### config.mk
export PLATFORM = ihp-sg13g2
export DESIGN_NAME = dot_acc_stage
export DESIGN_NICKNAME = d
export VERILOG_FILES = /design/src/rtl/dot_acc_stage.sv
export SDC_FILE = /design/constraint.sdc
export NUM_CORES = 1
export LEC_CHECK = 0
export BUFFER_PORTS_ARGS = -buffer_cell sg13g2_buf_2
export CORE_ASPECT_RATIO = 1.2
export CORE_MARGIN = 20
export CORE_UTILIZATION = 55
export CTS_CLUSTER_SIZE = 4
export DETAILED_ROUTE_END_ITERATION = 8
export PLACE_DENSITY = 0.77
export SYNTH_ARGS = -nofsm -noshare
export SYNTH_HDL_FRONTEND = slang
export SYNTH_SLANG_ARGS = --single-unit
### constraint.sdc
create_clock -name clk -period 3.87 [get_ports clk]
set_clock_uncertainty 0.05 [all_clocks]
set_input_delay 0.1935 -clock clk [delete_from_list [all_inputs] [get_ports clk]]
set_output_delay 0.1935 -clock clk [all_outputs]
set_load 0.02 [all_outputs]
### src/rtl/dot_acc_stage.sv
// Vector dot-product accumulate stage: sums len unsigned products into an ACC_W-bit result.
// Optional macro DOT_ACC_SAT_EN: clamp the accumulator to all-ones on overflow instead of wrapping.
module dot_acc_stage #(
    parameter int PROD_W = 16,
    parameter int ACC_W  = 24,
    parameter int LEN_W  = 8
) (
    input  logic              clk,
    input  logic              rst_n,
    input  logic              start,
    input  logic [LEN_W-1:0]  len,
    input  logic              prod_valid,
    output logic              prod_ready,
    input  logic [PROD_W-1:0] prod,
    output logic              res_valid,
    input  logic              res_ready,
    output logic [ACC_W-1:0]  res,
    output logic              ovf,
    output logic              busy
);

    typedef enum logic [1:0] {
        S_IDLE = 2'd0,
        S_ACC  = 2'd1,
        S_DONE = 2'd2
    } state_e;

    state_e             state_q, state_d;
    logic [LEN_W-1:0]   len_q, len_d;
    logic [LEN_W-1:0]   cnt_q, cnt_d;
    logic [ACC_W-1:0]   acc_q, acc_d;
    logic [ACC_W-1:0]   res_q, res_d;
    logic               ovf_q, ovf_d;
    logic               prod_ready_q, prod_ready_d;
    logic               res_valid_q, res_valid_d;
    logic               busy_q, busy_d;

    logic [ACC_W:0]     sum_s;
    logic               carry_s;
    logic [ACC_W-1:0]   acc_next_s;
    logic               last_s;
    logic               xfer_s;

    // Adder, overflow handling and end-of-vector detection
    always_comb begin
        sum_s   = {1'b0, acc_q} + (ACC_W + 1)'(prod);
        carry_s = sum_s[ACC_W];
`ifdef DOT_ACC_SAT_EN
        // Once clamped, the accumulator stays pinned for the rest of the vector.
        if (carry_s || ovf_q) begin
            acc_next_s = {ACC_W{1'b1}};
        end else begin
            acc_next_s = sum_s[ACC_W-1:0];
        end
`else
        acc_next_s = sum_s[ACC_W-1:0];
`endif
        // Compare one bit wider so a max-length vector cannot alias through a wrap.
        last_s = (({1'b0, cnt_q} + {{LEN_W{1'b0}}, 1'b1}) == {1'b0, len_q});
        xfer_s = prod_valid & prod_ready_q;
    end

    // Next-state, datapath and registered-output computation
    always_comb begin
        state_d = state_q;
        len_d   = len_q;
        cnt_d   = cnt_q;
        acc_d   = acc_q;
        res_d   = res_q;
        ovf_d   = ovf_q;
        case (state_q)
            S_IDLE: begin
                if (start) begin
                    len_d = len;
                    cnt_d = {LEN_W{1'b0}};
                    acc_d = {ACC_W{1'b0}};
                    ovf_d = 1'b0;
                    if (len == {LEN_W{1'b0}}) begin
                        res_d   = {ACC_W{1'b0}};
                        state_d = S_DONE;
                    end else begin
                        state_d = S_ACC;
                    end
                end else begin
                    state_d = S_IDLE;
                end
            end
            S_ACC: begin
                if (xfer_s) begin
                    acc_d = acc_next_s;
                    cnt_d = cnt_q + {{(LEN_W-1){1'b0}}, 1'b1};
                    ovf_d = ovf_q | carry_s;
                    if (last_s) begin
                        res_d   = acc_next_s;
                        state_d = S_DONE;
                    end else begin
                        state_d = S_ACC;
                    end
                end else begin
                    state_d = S_ACC;
                end
            end
            S_DONE: begin
                if (res_ready) begin
                    state_d = S_IDLE;
                end else begin
                    state_d = S_DONE;
                end
            end
            default: begin
                state_d = S_IDLE;
            end
        endcase
        prod_ready_d = (state_d == S_ACC);
        res_valid_d  = (state_d == S_DONE);
        busy_d       = (state_d != S_IDLE);
    end

    // State and output registers
    always_ff @(posedge clk or negedge rst_n) begin
        if (!rst_n) begin
            state_q      <= S_IDLE;
            len_q        <= {LEN_W{1'b0}};
            cnt_q        <= {LEN_W{1'b0}};
            acc_q        <= {ACC_W{1'b0}};
            res_q        <= {ACC_W{1'b0}};
            ovf_q        <= 1'b0;
            prod_ready_q <= 1'b0;
            res_valid_q  <= 1'b0;
            busy_q       <= 1'b0;
        end else begin
            state_q      <= state_d;
            len_q        <= len_d;
            cnt_q        <= cnt_d;
            acc_q        <= acc_d;
            res_q        <= res_d;
            ovf_q        <= ovf_d;
            prod_ready_q <= prod_ready_d;
            res_valid_q  <= res_valid_d;
            busy_q       <= busy_d;
        end
    end

    assign prod_ready = prod_ready_q;
    assign res_valid  = res_valid_q;
    assign res        = res_q;
    assign ovf        = ovf_q;
    assign busy       = busy_q;

endmodule

[Word level (Yosys, flattened, before mapping)]
Index checks and enable logic that the tools add are counted.
Operators by class
  muxes and demuxes: 20
  add/sub/neg operators: 3
  reductions and logical operators: 7
  bitwise gates (word level): 2
  equal/unequal tests: 9
Operators with widths (count)
  24-bit two-way mux: 6
  24-bit case mux with 2 select lines: 2
  24-bit by 16-bit adder with 25-bit output: 1
  8-bit two-way mux: 2
  8-bit case mux with 2 select lines: 1
  2-bit two-way mux: 5
  8-bit by 1-bit adder with 9-bit output, second input constant: 1
  9-bit by 8-bit == test with 1-bit output: 1
  8-bit by 1-bit adder with 8-bit output, second input constant: 1
  8-bit logical NOT: 1
  2-bit inequality test, second input constant: 4
  2-bit case mux with 3 select lines: 1
  5-bit AND reduction: 1
  2-bit by 1-bit == test with 1-bit output, second input constant: 2
  2-bit == test, second input constant: 2
  2-bit nonzero test: 2
  3-bit AND reduction: 1
  2-bit logical NOT: 1
  1-bit two-way mux: 2
  1-bit case mux with 2 select lines: 1
  2-bit AND reduction: 1
  1-bit AND: 1
  1-bit bitwise OR: 1
Word-level totals
  register bits: 70
  logic and storage cells: 50
  output and inout bits: 28
  bits of input ports: 29

[Depth between registers and ports, before layout]
Gate-level depths: netlist of the first run.
  depth in word-level cells: 6
  gate-level depth with buffers: 14
  gate-level depth less buffers: 9

[Worst setup path after synthesis of the first run]
OpenSTA, ideal clock, no wires.
  path type: flip-flop to flip-flop
  start point: register cnt_q[2]
  end point: register res_q[15] (netlist: res[15])
  library setup time: 121 ps
  required time: 3699 ps
  arrival time: 1541 ps
  clock period less this slack: 1712 ps
  setup slack: 2158 ps
  path buffers: 5
  cell stages (with the launch flop): 14
  cell sequence: dfrbpq_1 -> buf_8 -> and4_1 -> buf_2 -> and2_1 -> buf_2 -> nand3_1 -> mux2_1 -> and3_2 -> o21ai_1 -> buf_4 -> buf_8 -> or4_1 -> nand3_1
Between the ends
  longest elaborated chain between the ends: 4
Ends and longest elaborated chain
  start: declaration: line 30  | logic [LEN_W-1:0] cnt_q, cnt_d;
  start signal: assignment: line 124  | cnt_q <= {LEN_W{1'b0}};
  start signal: assignment: line 134  | cnt_q <= cnt_d;
  8-bit by 1-bit adder with 9-bit output: line 59  | last_s = (({1'b0, cnt_q} + {{LEN_W{1'b0}}, 1'b1}) == {1'b0, len_q});
  9-bit by 8-bit == test with 1-bit output: line 59
  2-bit inequality test (no source line)
  5-bit AND reduction (no source line)
  end signal: assignment: line 126  | res_q <= {ACC_W{1'b0}};
  end signal: assignment: line 136  | res_q <= res_d;
  end: declaration: line 32  | logic [ACC_W-1:0] res_q, res_d;
No other way between the ends.
A chain may end at the register's enable or synchronous reset.

[Worst setup path after layout of the first run]
  start point: register acc_q[1]
  end point: register res_q[22] (netlist: res[22])
Between the ends
  longest elaborated chain between the ends: 4
Ends and longest elaborated chain
  start: declaration: line 31  | logic [ACC_W-1:0] acc_q, acc_d;
  start signal: assignment: line 125  | acc_q <= {ACC_W{1'b0}};
  24-bit by 16-bit adder with 25-bit output: line 46  | sum_s = {1'b0, acc_q} + (ACC_W + 1)'(prod);
  24-bit two-way mux: line 93  | if (last_s) begin
  24-bit two-way mux: line 89  | if (xfer_s) begin
  24-bit case mux with 2 select lines: line 71  | case (state_q)
No other way between the ends. The select of a mux whose other input is x is not followed.

==> flow_metrics.env, run 1 <==
export IMPL_timing_critical_path_fanout_max=8
export IMPL_crit_path_end_kind="flip-flop"
export IMPL_detail_route_iter0_violations=252
export IMPL_synthDominantAreaCellType="sg13g2_dfrbpq_1"
export IMPL_synthesis_yosys_warnings=1
export IMPL_drive_gt1_share_pct=13.7
export IMPL_leakagePower_nw=383
export IMPL_cts_made_buffers=17
export IMPL_insertion_delay_of_the_later_clocked_pin_in_the_worst_skew_pair_ps=330
export IMPL_synth_ff_latch_count=68
export IMPL_routability_congestion_estimate=0.499
export IMPL_cpLargestDelayFamily="compound AO/OA/AOI/OAI gates"
export IMPL_part_of_the_power_in_the_clock_network_pct=16.0
export IMPL_timing_critical_path_buf_inv=1
export IMPL_antenna_cells=0
export IMPL_cellInternalPower_w=0.00220
export IMPL_initial_utilization_pct=57.1
export IMPL_worst_setup_path_start_kind="flip-flop"
export IMPL_dpl_instance_area_um2=8280
export IMPL_die_width_um=151
export IMPL_firstDrtPassIters=4
export IMPL_top_post_synthesis_cells_by_area="sg13g2_dfrbpq_1 (41%), sg13g2_a21o_1 (5.0%), sg13g2_o21ai_1 (4.9%)"
export IMPL_worst_pin_slew_ps=498
export IMPL_timing_setup_critical_path_class="reg -> reg"
export IMPL_drc_errors=0
export IMPL_ctsHtreeMaxLevel=4
export IMPL_antenna_violations_before_repair=0
export IMPL_design_area_um2=8880
export IMPL_cp_startpoint="acc_q[1]"
export IMPL_floorplan_rows=34
export IMPL_rsz0062_at_grt="false"
export IMPL_floorplan_die_area_um2=26000
export IMPL_routed_wire_length_per_instance_um=24.3
export IMPL_period_minus_slack_ps=2290
export IMPL_post_cts_setup_buffer_count=0
export IMPL_tritoncts="done"
export IMPL_post_place_cells=567
export IMPL_clockRootBuffer="sg13g2_buf_4"
export IMPL_power_ir_vdd_worst_uv=9470
export IMPL_synthesized_cell_area_um2=8070
export IMPL_pwr_share_seq_pct=47.1
export IMPL_global_route_overflow_total=0
export IMPL_sw_frac_of_total_pct=31.8
export IMPL_dp_hpwl_mm=11.4
export IMPL_via_per_inst=6.30
export IMPL_cap_viol_max_count=0
export IMPL_fanout_violations=1
export IMPL_slew_limit_headroom_pct=80.1
export IMPL_first_global_vias=3721
export IMPL_die_h_um=173
export IMPL_post_cts_resized_instances=0
export IMPL_seq_area_frac_synth_pct=41.3
export IMPL_crit_arrival_ps=2440
export IMPL_nets=624
export IMPL_finalWirelength_mm=14.7
export IMPL_worst_hold_slack_ps=24.5
export IMPL_design_core_area_um2=14100
export IMPL_port_buffers=56
export IMPL_regToRegStartpoint="acc_q[1]"
export IMPL_routed_via_count=3809
export IMPL_reg2reg_to="res[22]"
export IMPL_finalSetupViolCount=0
export IMPL_power_share_combinational_pct=36.8
export IMPL_slowest_delay_ps=370
export IMPL_min_delay_path_class="in -> reg"
export IMPL_power_density_cell_area_nw_per_um2=364
export IMPL_hold_viol=0
export IMPL_final_cells=605
export IMPL_path_cells="a22oi_1 -> o21ai_1 -> a22oi_1 -> or3_1 -> nand3_1 -> a221oi_1 -> buf_1 -> nor3_2 -> xnor2_1 -> o21ai_1"
export IMPL_synth_commonest_cells="sg13g2_dfrbpq_1 (68), sg13g2_nand2_1 (53), sg13g2_o21ai_1 (44)"
export IMPL_clk_path_buf_depth=2
export IMPL_violations="fanout limit"
export IMPL_area_growth_syn_to_layout_pct=10.1
export IMPL_setup_slack_of_the_worst_register_to_register_path_ps=1580
export IMPL_tritoncts_num_sinks=68
export IMPL_totalPowerFinal_w=0.00323
export IMPL_fill_cells=716
export IMPL_cts_hold_repair_buffers=8
export IMPL_synth_cell_types=34
export IMPL_synth_net_count=549
export IMPL_globalRouteTotalUtil_pct=8.01
export IMPL_post_route_period_util_pct=59.2
export IMPL_slew_viol_final=0
export IMPL_status="complete, but fails checks"
export IMPL_ys_flop_type="sg13g2_dfrbpq_1"
export IMPL_antenna_violating_nets_remaining=0
export IMPL_syn_instance_count=520
export IMPL_max_clock_freq_mhz=437
export IMPL_crit_end="res[22]"
export IMPL_cp_slowest_cell="sg13g2_a221oi_1"
export IMPL_cts_reportedPaths_clkPinSlew_ps=30
export IMPL_tap_cell_count=0
export IMPL_critical_path_required_ps=4020
export IMPL_syn_avg_cell_area_um2=15.5
export IMPL_setup_total_negative_slack_ps=0
export IMPL_net_switching_power_w=0.00103
export IMPL_path_depth=10
export IMPL_yosysMostFrequentCell="sg13g2_dfrbpq_1"
export IMPL_grt_first_pass_wirelength_mm=23.5
export IMPL_largest_net_degree_at_the_start_of_global_routing=17
export IMPL_io_pins=57
export IMPL_reg2reg_depth=10
export IMPL_synth_top_cell_area_share_pct=41.3
-- cells by family (layout without fill, tap and decap cells) --
logic type,after synthesis,after routing,share of synthesized area [%]
and+or+nand+nor,224,224,25.6
AOI/OAI and AO/OA,108,108,14.1
DFF,68,68,41.3
buffers and inverters,64,149,8.19
xor gates and xnor gates,38,38,6.84
muxes,18,18,4.05
-- flip-flops by register name (all words and copies together) (netlist names) --
| signal | flops |
|---|---|
| acc_q | 24 |
| res | 24 |
| cnt_q | 8 |
| len_q | 8 |
| busy | 1 |
| ovf | 1 |
| res_valid | 1 |
| state_q | 1 |
-- power by group through the flow --
stage	Sequential, W	Clock, W	Combinational, W
2_1_floorplan	0.00151	0	0.000972
4_1_cts	0.00152	0.000532	0.00119
3_5_place_dp	0.00153	0	0.00118
3_3_place_gp	0.00152	0	0.00115
6_report	0.00152	0.000519	0.00119
5_1_grt	0.00155	0.000561	0.00132
-- worst min-delay path by stage --
stage	from	end	slack, ps	cells after the start
floorplan	rst_n	acc_q[0]	240	0
global placement	res[8]	res[8]	220	2
detailed placement	res[8]	res[8]	230	2
CTS	prod[0]	acc_q[0]	0.9	3
global route	prod[0]	acc_q[0]	7	3
finish	prod[0]	acc_q[0]	20	3
-- worst register-to-register path, delay by kind of cell (launching register included) --
| family | cells | stage delay (ps) |
|---|---|---|
| compound gates | 5 | 870 |
| simple gates | 3 | 630 |
| buf+inv | 1 | 270 |
| flops | 1 | 210 |
| xor+xnor | 1 | 130 |
-- metal layers --
layer	wire (µm)	up-vias	global-route usage [%]
Metal1	-	1994	-
Metal2	7900	1694	21.3
Metal3	6070	119	11.8
Metal4	722	2	0.126
Metal5	14	-	0
-- placed cells by master, fill, tap and decap left out, types with 19 or more instances in the layout --
cell type	count
sg13g2_dfrbpq_1	68
sg13g2_buf_2	56
sg13g2_nand2_1	53
sg13g2_o21ai_1	44
sg13g2_nor2_1	39
sg13g2_buf_1	35
sg13g2_inv_1	32
sg13g2_a21o_1	32
sg13g2_nand3_1	29
sg13g2_nor3_1	28
sg13g2_xnor2_1	27
sg13g2_a21oi_1	19
-- stage by stage --
stage | setup WS, ps | util (%)
5_1_grt | 1440 | 62.9
3_5_place_dp | 1600 | 58.6
6_report | 1580 | 62.9
3_3_place_gp | 1670 | 58.6
4_1_cts | 1610 | 62.7
2_1_floorplan | 2160 | -
-- final cells by class --
class	instances	area, µm²	share of cell area (%)
Clock inverter	12	65.3	0.736
Sequential cell	68	3330	37.5
Timing Repair Buffer	100	909	10.2
Clock buffer	17	392	4.41
Inverter	20	109	1.23
Multi-Input combinational cell	388	4070	45.9
Note: power is estimated with default switching activity, not from simulation.
==> run 2: changes to the inputs <==
--- a/config.mk
+++ b/config.mk
@@ -8,10 +8,10 @@
 export BUFFER_PORTS_ARGS = -buffer_cell sg13g2_buf_2
 export CORE_ASPECT_RATIO = 1.2
 export CORE_MARGIN = 20
-export CORE_UTILIZATION = 55
+export CORE_UTILIZATION = 53
 export CTS_CLUSTER_SIZE = 4
 export DETAILED_ROUTE_END_ITERATION = 8
-export PLACE_DENSITY = 0.77
+export PLACE_DENSITY = 0.78
 export SYNTH_ARGS = -nofsm -noshare
 export SYNTH_HDL_FRONTEND = slang
 export SYNTH_SLANG_ARGS = --single-unit
==> constraint.sdc (replaced) <==
create_clock -name clk -period 2.1 [get_ports clk]
set_clock_uncertainty 0.05 [all_clocks]
set_input_delay 0.105 -clock clk [delete_from_list [all_inputs] [get_ports clk]]
set_output_delay 0.105 -clock clk [all_outputs]
set_load 0.02 [all_outputs]
==> run 2 against run 1 <==
Net effect: the run still ends with fanout limit unresolved; sequential share of layout area is 0.57 points lower; sequential power is 84% higher; via count up 1.3%; combinational power grew 88%; critical endpoint is now acc_q[16]; first-iteration DRC count decreased by 23%; total power increased by 86%; largest power group unchanged; non-clock buffer count is 12 higher; critical path depth is 1 higher; core utilization is 2.2 points lower; wire length up 2.2%; final cell count grew 2.0%; critical path type unchanged.
==> flow_metrics.env, run 2 (same netlist as run 1, synthesis figures left out) <==
export IMPL_routability_congestion_estimate=0.502
export IMPL_regToRegStartpoint="acc_q[1]"
export IMPL_floorplan_die_area_um2=26700
export IMPL_detailroute_wirelength_metal3_mm=6.06
export IMPL_insertion_delay_of_the_later_clocked_pin_in_the_worst_skew_pair_ps=340
export IMPL_reg2reg_depth=11
export IMPL_crit_path_end_kind="flip-flop"
export IMPL_power_ir_vdd_worst_uv=8630
export IMPL_die_h_um=175
export IMPL_rsz0062_at_grt="false"
export IMPL_metal4RoutedLength_um=419
export IMPL_tritoncts="done"
export IMPL_cp_startpoint="acc_q[1]"
export IMPL_clk_path_buf_depth=2
export IMPL_routed_wire_length_per_instance_um=24.4
export IMPL_worst_pin_slew_ps=286
export IMPL_antenna_cells=0
export IMPL_design_area_um2=9020
export IMPL_slowest_delay_ps=210
export IMPL_largest_net_degree_at_the_start_of_global_routing=17
export IMPL_antenna_violating_nets_remaining=0
export IMPL_nets=636
export IMPL_io_pins=57
export IMPL_cp_slowest_cell="sg13g2_dfrbpq_1"
export IMPL_design_core_area_um2=14900
export IMPL_timing_setup_critical_path_class="reg -> reg"
export IMPL_max_clock_freq_mhz=512
export IMPL_firstDrtPassIters=4
export IMPL_cap_viol_max_count=0
export IMPL_cts_made_buffers=17
export IMPL_setup_total_negative_slack_ps=0
export IMPL_reg2reg_to="acc_q[16]"
export IMPL_routed_via_count=3858
export IMPL_leakagePower_nw=417
export IMPL_crit_end="acc_q[16]"
export IMPL_tap_cell_count=0
export IMPL_grt_first_pass_wirelength_mm=23.7
export IMPL_slew_limit_headroom_pct=88.6
export IMPL_first_global_vias=3762
export IMPL_holdPathStages=5
export IMPL_critical_path_required_ps=2270
export IMPL_post_route_period_util_pct=93.0
export IMPL_detail_route_iter0_violations=195
export IMPL_tritoncts_num_sinks=68
export IMPL_min_delay_path_class="in -> reg"
export IMPL_path_cells="a22oi_1 -> o21ai_1 -> a22oi_1 -> or3_1 -> nand3_1 -> a221oi_1 -> buf_2 -> buf_1 -> nor3_2 -> o21ai_1 -> mux2_1"
export IMPL_slew_viol_final=0
export IMPL_violations="fanout limit"
export IMPL_worst_setup_path_start_kind="flip-flop"
export IMPL_dpl_instance_area_um2=8330
export IMPL_floorplan_rows=35
export IMPL_clockRootBuffer="sg13g2_buf_4"
export IMPL_status="complete, but fails checks"
export IMPL_metal2_length_mm=8.55
export IMPL_global_route_overflow_total=0
export IMPL_timing_critical_path_fanout_max=8
export IMPL_drc_errors=0
export IMPL_worst_hold_slack_ps=27.2
export IMPL_dp_hpwl_mm=11.5
export IMPL_highest_signal_layer="Metal4"
export IMPL_drive_gt1_share_pct=14.6
export IMPL_antenna_violations_before_repair=0
export IMPL_setup_slack_of_the_worst_register_to_register_path_ps=150
export IMPL_area_growth_syn_to_layout_pct=11.8
export IMPL_initial_utilization_pct=54.3
export IMPL_power_density_cell_area_nw_per_um2=667
export IMPL_globalRouteTotalUtil_pct=7.71
export IMPL_period_minus_slack_ps=1950
export IMPL_mostFrequentLayoutCell="sg13g2_dfrbpq_1"
export IMPL_finalSetupViolCount=0
export IMPL_fanout_violations=1
export IMPL_finalWirelength_mm=15.0
export IMPL_port_buffers=56
export IMPL_crit_arrival_ps=2120
export IMPL_final_cell_mix="sg13g2_dfrbpq_1 (68), sg13g2_buf_2 (62), sg13g2_nand2_1 (53)"
export IMPL_cts_reportedPaths_clkPinSlew_ps=30
export IMPL_via_per_inst=6.25
export IMPL_hold_viol=0
export IMPL_die_width_um=153
export IMPL_ctsHtreeMaxLevel=4
-- run 2: how the worst min path moves through the flow --
stage | from | to | slack, ps
after floorplan | rst_n | acc_q[0] | 150
after global placement | res[16] | res[16] | 220
after detailed placement | res[5] | res[5] | 230
after CTS | prod[13] | acc_q[13] | 9
after global routing | res_ready | res_valid | 7
final | res_ready | res_valid | 30
-- run 2: worst max-delay path: cells and delay by family, from the launching register on --
kind	cells	cell delay (ps)
compound gates	5	700
simple gates	3	450
buf+inv	2	300
flops	1	210
mux	1	120
-- run 2: metal layers --
metal	vias up	GRT usage [%]
Metal5	-	0
Metal1	2018	-
Metal4	0	0
Metal3	86	11.1
Metal2	1754	21.0
-- run 2: cell type report --
type                    count  area, µm²
clock buffers              17        392
clock inverters            12       65.3
fillers                   791       5840
inverters                  20        109
multi-input cells         388       4080
flip-flops and latches     68       3330
repair buffers            112       1030
-- run 2: repair_timing --
item                                    4_1_cts  5_1_grt
setup buffers                                 0        3
hold buffers                                 12        0
hold endpoints to repair                     15        0
endpoints found under the setup margin        0        4
resized for setup                             0        2
-- run 2: per-stage QoR --
stage | setup WS (ps) | instances | util [%] | total power, W
final | 148 | 617 | 60.7 | 0.00601
after global routing | 15.0 | 617 | 60.7 | 0.00635
after CTS | 126 | 614 | 60.4 | 0.00601
after detailed placement | 129 | 573 | 56.0 | 0.00502
after global placement | 194 | 573 | 56.0 | 0.00493
after floorplan | 388 | 520 | - | 0.00457
-- run 2: power by group --
part           internal (W)  switching, W  total [W]
Combinational       0.00101       0.00123    0.00224
Clock              0.000591      0.000376   0.000968
Sequential          0.00249      0.000313    0.00280
